## src/rtl/pipe_pkg.sv

```systemverilog
// Shared types and default widths for the pipeline skid stage.
package pipe_pkg;

  typedef enum logic [1:0] {
    EMPTY = 2'd0,
    FULL  = 2'd1,
    SKID  = 2'd2
  } pipe_state_t;

  localparam int CTRL_W_DEF = 4;
  localparam int DATA_W_DEF = 69;

endpackage

```

## src/rtl/pipe_entry.sv

```systemverilog
// One {valid, ctrl, data} holding register; clear beats load and only zeroes valid/ctrl.
// Latency: 1 cycle load-to-output. No flow control of its own; the owner decides when to load or clear.
module pipe_entry #(
  parameter int                CTRL_W  = 4,
  parameter int                DATA_W  = 69,
  parameter logic [DATA_W-1:0] RST_VAL = '0
) (
  input  logic              clk,
  input  logic              rst,
  input  logic              clr,
  input  logic              load,
  input  logic              d_valid,
  input  logic [CTRL_W-1:0] d_ctrl,
  input  logic [DATA_W-1:0] d_data,
  output logic              q_valid,
  output logic [CTRL_W-1:0] q_ctrl,
  output logic [DATA_W-1:0] q_data
);

  always_ff @(posedge clk or posedge rst) begin
    if (rst) begin
      q_valid <= 1'b0;
      q_ctrl  <= '0;
      q_data  <= RST_VAL;
    end else if (clr) begin
      // Payload is left alone so a bubble output stays stable.
      q_valid <= 1'b0;
      q_ctrl  <= '0;
    end else if (load) begin
      q_valid <= d_valid;
      q_ctrl  <= d_ctrl;
      q_data  <= d_data;
    end
  end

endmodule

```

## src/rtl/pipe_skid_stage.sv

```systemverilog
// Inter-stage pipeline register with a two-entry skid buffer, registered s_ready_o, 1-cycle latency.
// stall_i acts as downstream not-ready, flush_i empties the stage; PIPE_STAGE_STATS_EN adds stall/xfer counters.
module pipe_skid_stage
  import pipe_pkg::*;
#(
  parameter int                CTRL_W  = CTRL_W_DEF,
  parameter int                DATA_W  = DATA_W_DEF,
  parameter logic [DATA_W-1:0] RST_VAL = '0
) (
  input  logic              clk_i,
  input  logic              rst_i,
  input  logic              stall_i,
  input  logic              flush_i,
  input  logic              s_valid_i,
  output logic              s_ready_o,
  input  logic [CTRL_W-1:0] s_ctrl_i,
  input  logic [DATA_W-1:0] s_data_i,
  output logic              m_valid_o,
  input  logic              m_ready_i,
  output logic [CTRL_W-1:0] m_ctrl_o,
  output logic [DATA_W-1:0] m_data_o
`ifdef PIPE_STAGE_STATS_EN
  ,
  output logic [31:0]       stall_cnt_o,
  output logic [31:0]       xfer_cnt_o
`endif
);

  pipe_state_t       state, state_nxt;
  logic              rdy, acc;
  logic              ready_q;
  logic              main_ld, main_clr, skid_ld, skid_clr;
  logic              skid_valid;
  logic [CTRL_W-1:0] skid_ctrl, main_ctrl_d;
  logic [DATA_W-1:0] skid_data, main_data_d;

  assign rdy       = m_ready_i & ~stall_i;
  assign acc       = s_valid_i & ready_q;
  assign s_ready_o = ready_q;

  // Main refills from the skid entry whenever the skid holds a beat.
  assign main_ctrl_d = skid_valid ? skid_ctrl : s_ctrl_i;
  assign main_data_d = skid_valid ? skid_data : s_data_i;

  always_comb begin
    state_nxt = state;
    main_ld   = 1'b0;
    main_clr  = 1'b0;
    skid_ld   = 1'b0;
    skid_clr  = 1'b0;
    if (flush_i) begin
      state_nxt = EMPTY;
      main_clr  = 1'b1;
      skid_clr  = 1'b1;
    end else begin
      case (state)
        EMPTY: begin
          if (acc) begin
            state_nxt = FULL;
            main_ld   = 1'b1;
          end
        end
        FULL: begin
          if (acc && rdy) begin
            main_ld = 1'b1;
          end else if (acc) begin
            state_nxt = SKID;
            skid_ld   = 1'b1;
          end else if (rdy) begin
            state_nxt = EMPTY;
            main_clr  = 1'b1;
          end
        end
        SKID: begin
          if (rdy) begin
            state_nxt = FULL;
            main_ld   = 1'b1;
            skid_clr  = 1'b1;
          end
        end
        default: state_nxt = EMPTY;
      endcase
    end
  end

  always_ff @(posedge clk_i or posedge rst_i) begin
    if (rst_i) begin
      state   <= EMPTY;
      ready_q <= 1'b1;
    end else begin
      state   <= state_nxt;
      ready_q <= (state_nxt != SKID);
    end
  end

  pipe_entry #(
    .CTRL_W  (CTRL_W),
    .DATA_W  (DATA_W),
    .RST_VAL (RST_VAL)
  ) u_main (
    .clk     (clk_i),
    .rst     (rst_i),
    .clr     (main_clr),
    .load    (main_ld),
    .d_valid (1'b1),
    .d_ctrl  (main_ctrl_d),
    .d_data  (main_data_d),
    .q_valid (m_valid_o),
    .q_ctrl  (m_ctrl_o),
    .q_data  (m_data_o)
  );

  pipe_entry #(
    .CTRL_W  (CTRL_W),
    .DATA_W  (DATA_W),
    .RST_VAL (RST_VAL)
  ) u_skid (
    .clk     (clk_i),
    .rst     (rst_i),
    .clr     (skid_clr),
    .load    (skid_ld),
    .d_valid (1'b1),
    .d_ctrl  (s_ctrl_i),
    .d_data  (s_data_i),
    .q_valid (skid_valid),
    .q_ctrl  (skid_ctrl),
    .q_data  (skid_data)
  );

`ifdef PIPE_STAGE_STATS_EN
  logic [31:0] stall_cnt_q, xfer_cnt_q;

  always_ff @(posedge clk_i or posedge rst_i) begin
    if (rst_i) begin
      stall_cnt_q <= '0;
      xfer_cnt_q  <= '0;
    end else if (m_valid_o) begin
      if (rdy) xfer_cnt_q  <= xfer_cnt_q + 32'd1;
      else     stall_cnt_q <= stall_cnt_q + 32'd1;
    end
  end

  assign stall_cnt_o = stall_cnt_q;
  assign xfer_cnt_o  = xfer_cnt_q;
`endif

endmodule

```

## config.mk

```make
export PLATFORM = ihp-sg13g2
export DESIGN_NAME = pipe_skid_stage
export DESIGN_NICKNAME = d
export VERILOG_FILES = /design/src/rtl/pipe_pkg.sv /design/src/rtl/pipe_entry.sv /design/src/rtl/pipe_skid_stage.sv
export SDC_FILE = /design/constraint.sdc
export NUM_CORES = 1
export LEC_CHECK = 0
export BUFFER_PORTS_ARGS = -buffer_cell sg13g2_buf_2
export CAP_MARGIN = 25
export CORE_MARGIN = 20
export CORE_UTILIZATION = 40
export CTS_BUF_LIST = sg13g2_buf_2
export DETAILED_ROUTE_END_ITERATION = 6
export GPL_TIMING_DRIVEN = 0
export PLACE_DENSITY = 0.63
export SLEW_MARGIN = 20
export SYNTH_ARGS = -nofsm -noshare
export SYNTH_HDL_FRONTEND = slang
export SYNTH_SLANG_ARGS = --single-unit
```

## constraint.sdc

```tcl
create_clock -name clk_i -period 5.3 [get_ports clk_i]
set_input_delay 0.265 -clock clk_i [delete_from_list [all_inputs] [get_ports clk_i]]
set_output_delay 0.265 -clock clk_i [all_outputs]
set_load 0.1 [all_outputs]
```

After elaboration in Yosys (flattened, before gate mapping). Index checks and enable logic that the tools add are counted.

Bits in registers: 151. Bits in latches: 0. Bits in writable memories: 0. Bits in read-only memories: 0. Input port bits: 79. Output and inout port bits: 75. Memories kept: 0.

$add $sub $neg: 0. Multiply operators: 0. Div/mod/pow operators: 0. $lt $le $gt $ge: 0. Equal/unequal tests: 3. Shifts and indexed selects: 0. Multiplexer cells: 31. Bitwise gates (word level): 5. Reductions and logical operators: 6.

Operators by type and width (count): 69-bit two-way mux (1); 4-bit two-way mux (5); 1-bit two-way mux (17); 2-bit two-way mux (6); 2-bit one-hot mux with 3 select lines (1); 2-bit AND reduction (2); 2-bit nonzero test (2); 1-bit inverter (3); 1-bit one-hot mux with 3 select lines (1); 1-bit AND (2); 2-bit by 1-bit == test with 1-bit output, second input constant (1); 2-bit == test, second input constant (1); 2-bit zero test (1); 2-bit != test, second input constant (1); 1-bit logical AND (1).

Depth between registers and ports, before layout. Gate-level depths: netlist of run 1.

Word-level depth: 9. Gate-level depth with buffers: 9. Depth with buffers taken out: 4.

Hierarchy. Synthesis of run 1 repeated with hierarchy kept, for this count alone.

Cell total of the unflattened synthesis: 446. Area total of the unflattened synthesis: 12336.1 µm².

Modules (own cells, without submodules): pipe_entry (times used 2, cells each 169, area each 5261.8 µm²); pipe_skid_stage (times used 1, cells each 108, area each 1812.6 µm²).

Worst setup path before layout of run 1. OpenSTA, ideal clock, no wires.

Path type: input port to flip-flop. Start: input m_ready_i. End: register u_main.q_data[29]. Arrival time: 1.066 ns. Data required time: 5.174 ns. Setup slack: 4.108 ns. Stages on the path: 8. Cell sequence: nor2b_2 nand3_1 buf_4 a21oi_2 buf_8 buf_16 buf_16 mux2_1.

Word-level cells in the longest chain between the ends: 8. Elaborated cells on any way between the ends: 12. Those cells by class: mux (8); bitwise (2); reduce/logical (2).

RTL lines: start, declared (line pipe_skid_stage.sv:19) `input logic m_ready_i,`; 1-bit AND * (line pipe_skid_stage.sv:37) `assign rdy = m_ready_i & ~stall_i;`; 1-bit two-way mux (line pipe_skid_stage.sv:69, pipe_skid_stage.sv:75); 1-bit two-way mux (line pipe_skid_stage.sv:66) `end else if (acc) begin`; 1-bit two-way mux (line pipe_skid_stage.sv:64) `if (acc && rdy) begin`; 1-bit two-way mux (line pipe_skid_stage.sv:56) `case (state)`; 1-bit two-way mux (line pipe_skid_stage.sv:51) `if (flush_i) begin`; 1-bit inverter (no source line); 2-bit AND reduction (no source line) *; end signal, assigned (line pipe_entry.sv:32) `q_data <= d_data;`; end, declared (line pipe_entry.sv:17) `output logic [DATA_W-1:0] q_data`.

Mark *: on every way between the ends. The rest lies on a longest branch, timed or not. A chain may end at the register's enable or synchronous reset.

Final worst setup path of run 1.
Start: register state[1]. End: register u_main.q_data[29].

Word-level cells in the longest chain between the ends: 5. Elaborated cells on any way between the ends: 9. Those cells by class: eq/ne (2); mux (4); bitwise (1); reduce/logical (2).

RTL lines: start, declared (line pipe_skid_stage.sv:29) `pipe_state_t state, state_nxt;`; start signal, assigned (line pipe_skid_stage.sv:91) `state <= state_nxt;`; parallel branches: the longest is 4 deep, another holds 1-bit one-hot mux with 3 select lines; 2-bit AND reduction (no source line) *.

Mark *: on every way between the ends.

==> results of run 1 <==
==> cell type report <==
cell class,instances,area (um2),share of cell area (%)
flip-flops and latches,151,7397,46.94
multi-input cells,260,4322,27.42
repair buffers,279,2974,18.87
plain buffers,31,546.1,3.465
clock buffers,49,444.5,2.821
clock inverters,9,48.99,0.3108
inverters,5,27.22,0.1727
==> worst reg2reg max path, delay by kind of cell (launching register included) <==
family          cells  stage delay [ns]
mux                 1             0.21
simple gates        1             0.16
flops               1             0.22
compound gates      2             0.17
buf+inv             6             0.95
==> registers in the layout, indices dropped and copies added, names as in the netlist <==
| register | flops |
|---|---|
| u_skid.q_data | 69 |
| u_skid.q_ctrl | 4 |
| u_skid.q_valid | 1 |
| u_main.q_data | 69 |
| u_main.q_ctrl | 4 |
| state | 2 |
| s_ready_o | 1 |
| u_main.q_valid | 1 |
==> Yosys cell counts <==
cell type,count,share of area [%]
nor2b_2,2,0.21
mux2_1,215,32
nand2b_1,6,0.44
o21ai_1,6,0.44
dfrbpq_1,151,60
nand2_1,2,0.12
nand4_1,5,0.44
buf_16,2,0.74
buf_4,2,0.24
nand3_1,2,0.15
nor2b_1,6,0.44
buf_2,1,0.074
a21oi_1,4,0.30
a21oi_2,1,0.12
buf_8,14,2.7
nor2_1,4,0.24
a22oi_1,1,0.088
buf_1,12,0.71
inv_1,5,0.22
nor3_1,1,0.074
and2_1,5,0.37
==> worst paths after layout <==
| kind | startpoint | end |
|---|---|---|
| worst min-delay path | stall_i | state[0] |
| worst max register to register | state[1] | u_main.q_data[29] |
| max in group asynchronous | rst_i | u_main.q_data[25] |
| worst max-delay path | state[1] | u_main.q_data[29] |
| min in group asynchronous | rst_i | u_main.q_valid |
| worst min register to register | u_main.q_valid | u_main.q_valid |
==> cell usage in the layout (no fill, tap or decap), drive strengths merged <==
cell type	synthesis	final
dlygate4sd3	0	74
nor2	4	4
mux2	215	215
a21oi	5	5
inv	5	14
and2	5	5
o21ai	6	6
nor2b	8	8
nand2	2	2
dfrbpq	151	151
nand3	2	2
nor3	1	1
buf	31	285
nand2b	6	6
a22oi	1	1
nand4	5	5
==> logic make-up after synthesis <==
family / count (synthesis) / share of synthesized area, %
flops: 151 / 60.18
compound gates: 12 / 0.9443
simple gates: 33 / 2.480
mux: 215 / 31.73
buf+inv: 36 / 4.664
==> power by group through the flow <==
stage	clock network (mW)	registers, mW	logic, mW
2_1_floorplan	0	2.61	0.289
3_3_place_gp	0	2.12	0.996
3_5_place_dp	0	2.11	1.01
4_1_cts	0.476	2.08	1.02
5_1_grt	0.535	2.11	1.09
6_report	0.470	2.08	1.04
==> metrics by stage <==
stage / hold slack (ns) / std cells / power [mW]
final: 0.08742 / 784 / 3.594
after global routing: 0.01308 / 784 / 3.733
after CTS: 0.0002411 / 712 / 3.578
after detailed placement: 0.2861 / 652 / 3.120
after global placement: 0.2861 / 600 / 3.112
after floorplan: 0.2991 / 447 / 2.894
==> per-layer routing <==
layer / routed length, um / GRT usage, % / up-vias / share of wire (%)
Metal5: 0 / 0 / - / 0
Metal4: 311 / 0 / 0 / 1.2
Metal3: 11100 / 11.50 / 53 / 44
Metal2: 14090 / 17.55 / 2137 / 55
Metal1: - / - / 2374 / -
==> what timing repair did <==
| item | 4_1_cts | 5_1_grt |
|---|---|---|
| hold endpoints to repair | 2 | 73 |
| setup buffers | 0 | 0 |
| setup endpoints to repair | 0 | 0 |
| hold buffers | 2 | 72 |
==> key figures, run 1 <==
Logic synthesis
  • Cell Area, Synth: 12290 um2
  • Post-Synthesis Cells: roughly 450
  • Ys Warns: 1
  • Synthesized flop and latch total: 151
  • Syn nets: approximately 530
  • Sequential fraction of the synthesis area: about three fifths
  • Syn avg cell area: 27.50 um2
  • Yosys cell types: 21

Floorplanning
  • DIE HEIGHT: around 220 um
  • Die X: ~220 um
  • Tapcells: 0
  • Top Ports: about 150
  • Die area: about 46000 um2
  • Initial Utilization: a little over 40%
  • Core ar.: about 30000 um2
  • Row count: 45

Status
  • Status: finished, violations left
  • Failing checks: fanout limit

GRT
  • First-pass GRT wire length: roughly 36 mm
  • Antenna violations before repair: 0
  • Vias in the first global route: between 4000 and 5000
  • GRT overflow: 0
  • Total GRT Usage: 7.104%
  • Largest net degree at the start of global routing: 17

Finish
  • Final Core Density: about 53%
  • Synth-to-layout area growth: 28.21%
  • N_diodes: 0
  • Post-layout instance area: roughly 16000 um2
  • Fin nets: between 800 and 900
  • Share of cells above drive strength 1: 28.57%
  • Fillers: about 1600

Clock network
  • Num CTS Buffers: a little under 50
  • H-tree levels: 5
  • Clock tree buffer depth: 3
  • Clock root buffer: buf_2
  • CTS tree: done
  • Clock transition at path regs: about 0.06 ns
  • Post-CTS sizing: 0
  • CTS sink count: 151
  • Clk Latency, worst-skew pair: ~0.43 ns

Route
  • Routed len/inst: roughly 33 um
  • Antenna Violating Nets Remaining: 0
  • Initial DRC count: roughly 160
  • Residual DRC count: 0
  • DRT Wirelength: 25.51 mm
  • Routed vias: approximately 4600
  • Drt pass-1 iters: 4
  • Vias per cell: 5.821

STA
  • Slew Limit Fails: 0
  • Period minus WS final: approximately 1.8 ns
  • Slew @ Worst Pin: 0.3789 ns
  • Final WS setup: ~3.5 ns
  • Final setup vio count: 0
  • Unrepaired setup endpoints after global routing: no
  • TNS Setup: 0 ns
  • Max-fanout violation count: 1
  • Final Cycle Share: roughly a third
  • Slew headroom: 84.89%
  • Fmax: 544.1 MHz
  • Post-Route Skew: approximately 0.016 ns
  • Final hold vios: 0

Worst setup path
  • Worst path cell trace: nor2b_2 > a22oi_1 > buf_4 > a21oi_2 > buf_8 > buf_16 > buf_1 > buf_16 > buf_1 > mux2_1
  • Crit Path Class: flip-flop to flip-flop
  • CP required: approximately 5.6 ns
  • Crit-path max cell delay: approximately 0.26 ns
  • Slowest CP cell: buf_1
  • Worst path bufs/invs: 6
  • Crit-path max FO: 8
  • Critical path depth: 10
  • R2r setup slk: roughly 3.5 ns
  • Crit path capture type: flip-flop
  • Crit path DAT: around 2.2 ns
  • Setup crit start kind: flip-flop
  • Top delay family on crit path: buffers and inverters
  • R2R depth: 10

Power
  • Worst vdd ir: 0.002756 V
  • Combinational share of power: between 20 and 30%
  • Seq pwr share: a little under 60%
  • P_int: between 2 and 3 mW
  • Switching Share: between 30% and 40%
  • Power Density: roughly 230 nW/um2
  • Sw power: between 1 and 1.5 mW
  • Part of the power in the clock network: 13.1%
  • Leakage power: 998.4 nW

Place
  • PortBufs: about 150
  • Gpl congestion: between 0.5 and 0.6
  • Dpl ws: ~3.3 ns
  • Placed Area: roughly 14000 um2
  • Dpl hpwl: roughly 19 mm

Worst hold path
  • Worst hold path class: input port to flip-flop
  • WHS Path Cells: 4

Run
  • Max-cap violation count: 0
No activity file was read; power rests on OpenSTA's default activity.
==> inputs of run 2 (changes only) <==
clock period = 1.9 ns   (was 5.3 ns; I/O delays follow)
==> key figures, run 2 (synthesis gave the netlist of run 1 again) <==
Clock network
  • Num CTS Buffers: 49 (unchanged)
  • Clk Latency, worst-skew pair: 0.43 ns (about the same)
  • CTS tree: done
  • CTS sink count: 151 (unchanged)
  • Clock root buffer: buf_2
  • Clock transition at path regs: 0.05 ns (about the same)
  • Post CTS Setup Buffer Count: 0 (unchanged)
  • Clock tree buffer depth: 3 (unchanged)
  • H-tree levels: 5 (unchanged)

GRT
  • Vias in the first global route: 5193 (+5.8%)
  • First-pass GRT wire length: 37.98 mm (+4.1%)
  • Largest net degree at the start of global routing: 17 (unchanged)
  • Total GRT Usage: 7.328% (+0.22 points)
  • Antenna violations before repair: 0 (unchanged)
  • GRT overflow: 0 (unchanged)

STA
  • Slew headroom: 84.04% (-0.84 points)
  • Max-fanout violation count: 1 (unchanged)
  • Final Cycle Share: 91.34% (+57 points)
  • Final setup vio count: 0 (unchanged)
  • Slew @ Worst Pin: 0.4001 ns (+0.02117 ns)
  • Post-Route Skew: 0.01844 ns (+0.002253 ns)
  • Unrepaired setup endpoints after global routing: no
  • TNS Setup: 0 ns (unchanged)
  • Period minus WS final: 1.735 ns (-0.1024 ns)
  • Final hold vios: 0 (unchanged)
  • Slew Limit Fails: 0 (unchanged)
  • Fmax: 576.2 MHz (+5.9%)
  • Hold Slack: 0.06178 ns (-0.02564 ns)

Place
  • PortBufs: 153 (unchanged)
  • Gpl congestion: 0.5281 (-1.1%)
  • Dpl hpwl: 18.95 mm (+1.0%)
  • Placed Area: 14050 um2 (about the same)

Worst setup path
  • Crit path capture type: flip-flop
  • R2R depth: 9 (-1)
  • Crit path DAT: 2.03 ns (-0.12 ns)
  • Worst r2r src: s_ready_o
  • CP required: 2.20 ns (-3.41 ns)
  • CP endpoint: u_skid.q_data[12]
  • Crit-path max FO: 8 (unchanged)
  • Endpoint of the worst register-to-register path: u_skid.q_data[12]
  • Crit Path Class: flip-flop to flip-flop
  • R2r setup slk: 0.16 ns (-3.30 ns)
  • Crit. Startpoint: s_ready_o
  • Setup crit start kind: flip-flop

Floorplanning
  • Top Ports: 154 (unchanged)
  • Die X: 215.3 um (unchanged)
  • Core ar.: 29720 um2 (unchanged)
  • Tapcells: 0 (unchanged)
  • Die area: 46360 um2 (unchanged)
  • DIE HEIGHT: 215.3 um (unchanged)
  • Initial Utilization: 41.36% (unchanged)
  • Row count: 45 (unchanged)

Route
  • Residual DRC count: 0 (unchanged)
  • Routed length on Metal2: 13.84 mm (-1.8%)
  • DRT Wirelength: 25.32 mm (-0.76%)
  • Vias per cell: 5.834 (+0.21%)
  • Initial DRC count: 150 (-7.4%)
  • Metal4 wire length: 235 um (-24%)
  • Routed vias: 4591 (+0.59%)
  • DR WL Metal3: 11.24 mm (+1.2%)
  • Routed len/inst: 32.17 um (-1.1%)
  • Drt pass-1 iters: 4 (unchanged)
  • Antenna Violating Nets Remaining: 0 (unchanged)

Worst hold path
  • Worst hold path class: input port to flip-flop

Status
  • Status: finished, violations left
  • Failing checks: fanout limit

Finish
  • Post-layout instance area: 15820 um2 (+0.39%)
  • Fillers: 1574 (+0.25%)
  • Fin nets: 859 (+0.35%)
  • Share of cells above drive strength 1: 28.72% (+0.15 points)
  • Largest regs: u_main.q_data (69), u_skid.q_data (69)
  • Most frequent cells in the layout: mux2_1 (215), buf_2 (204), dfrbpq_1 (151)
  • Seq. cell area: 7397 um2 (unchanged)
  • Synth-to-layout area growth: 28.71%
  • N_diodes: 0 (unchanged)
  • Commonest non-fill, non-tap cell in the layout: mux2_1
  • Multi-input logic area: 4322 um2 (unchanged)

Power
  • Power Density: 633.6 nW/um2 (+180%)
  • Sw power: 3.011 mW (+180%)
  • P_int: 7.012 mW (+180%)
  • Switching Share: 30.04% (-0.033 points)
  • Seq pwr share: 58.0% (about the same)
  • Worst vdd ir: 0.006765 V (+150%)
  • Combinational share of power: 29.1% (about the same)
  • Leakage power: 994.5 nW (-0.39%)
  • Part of the power in the clock network: 12.9% (-0.2 points)

Run
  • Max-cap violation count: 0 (unchanged)
-- run 2: cell types whose count changed in the layout (fill, tap and decap cells not counted), sizes merged --
cell / before / now
dlygate4sd3: 74 / 78
buf: 285 / 284
-- run 2: power by group through the flow --
stage	Sequential, mW	Clock (mW)	Combinational (mW)
global placement	5.87	0	2.77
global route	5.88	1.48	3.05
CTS	5.82	1.32	2.94
detailed placement	5.88	0	2.83
finish	5.82	1.29	2.91
floorplan	7.24	0	0.805
-- run 2: cell type report --
class / instances / area share [%]
sequential: 151 / 46.75
multi-input combinational: 260 / 27.32
inverter: 5 / 0.1835
buffer: 31 / 3.452
clock buffer: 49 / 2.810
timing repair buffer: 282 / 19.17
clock inverter: 9 / 0.3096
-- run 2: worst min path at each step --
stage / start / to / slack (ns) / depth (start not counted)
detailed placement: u_main.q_valid / u_main.q_valid / 0.29 / 2
finish: m_ready_i / s_ready_o / 0.06 / 4
global placement: u_main.q_valid / u_main.q_valid / 0.29 / 2
floorplan: s_ctrl_i[0] / u_skid.q_ctrl[0] / 0.23 / 1
CTS: s_valid_i / state[0] / 0.001 / 5
global route: m_ready_i / state[1] / 0.02 / 4
-- run 2: what timing repair did --
item	4_1_cts	5_1_grt
endpoints found under the setup margin	0	8
hold buffers	76	2
hold endpoints to repair	150	4
gates resized for setup	0	1
-- run 2: critical path, stage by stage, from the launching register on --
cell      delay [ns]
dfrbpq_1        0.20
nand2b_1        0.14
nor2_1          0.14
nand3_1         0.10
buf_1           0.11
buf_8           0.09
buf_1           0.27
buf_8           0.16
buf_1           0.20
mux2_1          0.19
-- run 2: routing by layer --
metal	part of all wire [%]	up-vias	GRT usage [%]
Metal1	-	2383	-
Metal2	55	2181	18.24
Metal3	44	27	11.71
Metal4	0.93	0	0.05774
Metal5	0	-	0
-- run 2: metrics by stage --
stage / instances / setup slack (ns) / utilization (%) / total power, mW
after floorplan: 447 / 0.2845 / - / 8.048
after global placement: 600 / -0.3012 / 46.04 / 8.643
after detailed placement: 651 / 0.09146 / 47.28 / 8.714
after CTS: 785 / 0.05754 / 53.12 / 10.07
after global routing: 787 / 0.03194 / 53.24 / 10.41
final: 787 / 0.1646 / 53.24 / 10.02
==> inputs of run 3 (changes only) <==
PLACE_DENSITY = 0.64   (was 0.63)
SYNTH_HIERARCHICAL = 1   (was not set)
==> key figures, run 3 <==
Status
  • Status: finished, violations left
  • Failing checks: fanout limit

GRT
  • Vias in the first global route: 5252 (+1.1%)
  • First-pass GRT wire length: 39.01 mm (+2.7%)
  • Total GRT Usage: 7.498% (+0.17 points)
  • GRT overflow: 0 (unchanged)
  • Antenna violations before repair: 0 (unchanged)
  • Largest net degree at the start of global routing: 17 (unchanged)

Worst setup path
  • Worst r2r src: state[1]
  • Slowest CP cell: dfrbpq_1
  • Crit path capture type: flip-flop
  • Setup crit start kind: flip-flop
  • Crit Path Class: flip-flop to flip-flop
  • CP endpoint: u_main/q_data[36]
  • Worst path cell trace: nand2b_1 > nor2_1 > nor2_1 > a21oi_1 > nor2b_2 > buf_8 > buf_16 > buf_2 > buf_16 > buf_2 > mux2_1
  • Endpoint of the worst register-to-register path: u_main/q_data[36]
  • Crit path DAT: 2.07 ns (+0.04 ns)
  • R2r setup slk: 0.15 ns (-0.02 ns)
  • R2R depth: 11 (+2)
  • Top delay family on crit path: buffers and inverters
  • CP required: 2.21 ns (about the same)
  • Crit. Startpoint: state[1]
  • Crit-path max cell delay: 0.23 ns (-0.04 ns)
  • Critical path depth: 11 (+2)
  • Worst path bufs/invs: 5 (unchanged)
  • Crit-path max FO: 8 (unchanged)

Logic synthesis
  • Synthesized flop and latch total: 151 (unchanged)
  • Synth Flop Type: dfrbpq_1
  • Cell Area, Synth: 12340 um2 (+0.35%)
  • Post-Synthesis Cells: 446 (-0.22%)
  • Cell with the most instances after synthesis: mux2_1
  • Ys Warns: 5 (+4)
  • Ranking of synthesized cells by area: dfrbpq_1 (60%), mux2_1 (31%), buf_8 (2.5%), buf_16 (1.5%), a21oi_1 (0.88%)
  • Synth top cells by count: mux2_1 (211), dfrbpq_1 (151), buf_8 (13)
  • Syn avg cell area: 27.66 um2 (+0.58%)
  • Sequential fraction of the synthesis area: 59.96% (-0.21 points)
  • Largest area contributor in the netlist: dfrbpq_1
  • Share of the synthesized area in the top cell type: 59.96% (-0.21 points)
  • Yosys cell types: 21 (unchanged)

Place
  • Placed Instances: 648 (-0.46%)
  • Dpl hpwl: 19.28 mm (+1.8%)
  • Placed Area: 14080 um2 (+0.19%)
  • Gpl congestion: 0.5439 (+3.0%)
  • PortBufs: 153 (unchanged)

Power
  • Worst vdd ir: 0.007542 V (+11%)
  • Power Density: 619.1 nW/um2 (-2.3%)
  • Total power: 9.814 mW (-2.1%)
  • Leakage power: 1002 nW (+0.79%)

Route
  • Routed len/inst: 32.77 um (+1.9%)
  • Initial DRC count: 120 (-20%)
  • Routed vias: 4545 (-1.0%)
  • Residual DRC count: 0 (unchanged)
  • DRT Wirelength: 25.69 mm (+1.5%)
  • Vias per cell: 5.797 (-0.62%)
  • Drt pass-1 iters: 4 (unchanged)
  • Antenna Violating Nets Remaining: 0 (unchanged)

Floorplanning
  • Tapcells: 0 (unchanged)
  • Die area: 46490 um2 (+0.29%)
  • Die X: 215.6 um (+0.14%)
  • Initial Utilization: 41.39% (about the same)
  • Row count: 45 (unchanged)
  • DIE HEIGHT: 215.6 um (+0.14%)
  • Core ar.: 29800 um2 (+0.27%)
  • Top Ports: 154 (unchanged)

STA
  • Slew @ Worst Pin: 0.3173 ns (-0.08281 ns)
  • Post-Route Skew: 0.02023 ns (+0.001782 ns)
  • Final Cycle Share: 92.32% (+0.98 points)
  • Slew Limit Fails: 0 (unchanged)
  • Final hold vios: 0 (unchanged)
  • Unrepaired setup endpoints after global routing: no
  • Fmax: 570.1 MHz (-1.1%)
  • Hold Slack: 0.03699 ns (-0.02479 ns)
  • Period minus WS final: 1.754 ns (+0.01864 ns)
  • Final setup vio count: 0 (unchanged)
  • TNS Setup: 0 ns (unchanged)
  • Slew headroom: 87.35% (+3.3 points)
  • Max-fanout violation count: 1 (unchanged)

Clock network
  • Clk Latency, worst-skew pair: 0.44 ns (about the same)
  • CTS sink count: 151 (unchanged)
  • Clock tree buffer depth: 3 (unchanged)
  • Clock root buffer: buf_2
  • H-tree levels: 5 (unchanged)
  • Clock transition at path regs: 0.05 ns (about the same)
  • CTS tree: done
  • Num CTS Buffers: 49 (unchanged)
  • Post CTS Setup Buffer Count: 0 (unchanged)

Finish
  • Largest regs: u_main/q_data (69), u_skid/q_data (69)
  • Commonest non-fill, non-tap cell in the layout: mux2_1
  • Share of cells above drive strength 1: 29.85% (+1.1 points)
  • Most frequent cells in the layout: mux2_1 (211), buf_2 (205), dfrbpq_1 (151)
  • Fin nets: 856 (-0.35%)
  • Synth-to-layout area growth: 28.50%
  • Post-layout instance area: 15850 um2 (+0.19%)
  • N_diodes: 0 (unchanged)
  • Non-filler instance count after layout: 784 (-0.38%)

Run
  • Max-cap violation count: 0 (unchanged)

Worst hold path
  • Worst hold path class: input port to flip-flop
-- run 3: worst min-delay path by stage --
stage	start	end	depth (start not counted)
4_1_cts	s_valid_i	state[0]	5
3_5_place_dp	flush_i	state[0]	2
3_3_place_gp	flush_i	state[0]	2
2_1_floorplan	flush_i	state[0]	1
6_report	s_valid_i	state[0]	5
5_1_grt	s_valid_i	state[0]	5
-- run 3: timing repair --
item | CTS | global route
hold buffers | 78 | 0
resized for setup | 1 | 2
setup endpoints to repair | 8 | 16
endpoints found under the hold margin | 154 | 0
-- run 3: logic make-up (layout without fill, tap and decap cells) --
family	Yosys count	count (layout)	share of synthesized area, %
buffers and inverters	31	368	5.118
other	1	2	0.05883
AOI/OAI and AO/OA	16	16	1.250
muxes	211	211	31.03
and+or+nand+nor	36	36	2.574
DFF	151	151	59.96
-- run 3: area by class of cell --
| cell class | count | area, um2 |
|---|---|---|
| clock buffer | 49 | 444.5 |
| tie | 2 | 14.52 |
| sequential | 151 | 7397 |
| multi-input combinational | 263 | 4300 |
| inverter | 5 | 27.22 |
| buffer | 26 | 604.2 |
| clock inverter | 9 | 48.99 |
| fill | 1559 | 13950 |
| timing repair buffer | 279 | 3016 |
-- run 3: tightest hold or removal path, cell delays in order --
cell and delay (ns):
buf_2 0.06, nand2b_2 0.06, nand3_1 0.06, a21o_1 0.11, a21oi_2 0.05
-- run 3: metal layers --
layer	global-route usage, %	vias up	wire (um)
Metal1	-	2382	-
Metal2	18.34	2149	13680
Metal3	12.28	14	11920
Metal4	0.009602	0	92
Metal5	0	-	0
-- run 3: power by group --
part	switching, mW	internal [mW]
Sequential	0.301	5.44
Combinational	1.91	0.882
Clock	0.761	0.522
Total	2.97	6.84
-- run 3: stage by stage --
stage | worst slack (ns) | utilization [%]
after CTS | 0.008300 | 53.18
after global placement | -0.4551 | 46.08
after detailed placement | -0.1018 | 47.25
after floorplan | 0.3093 | -
after global routing | 0.002596 | 53.19
final | 0.1460 | 53.19
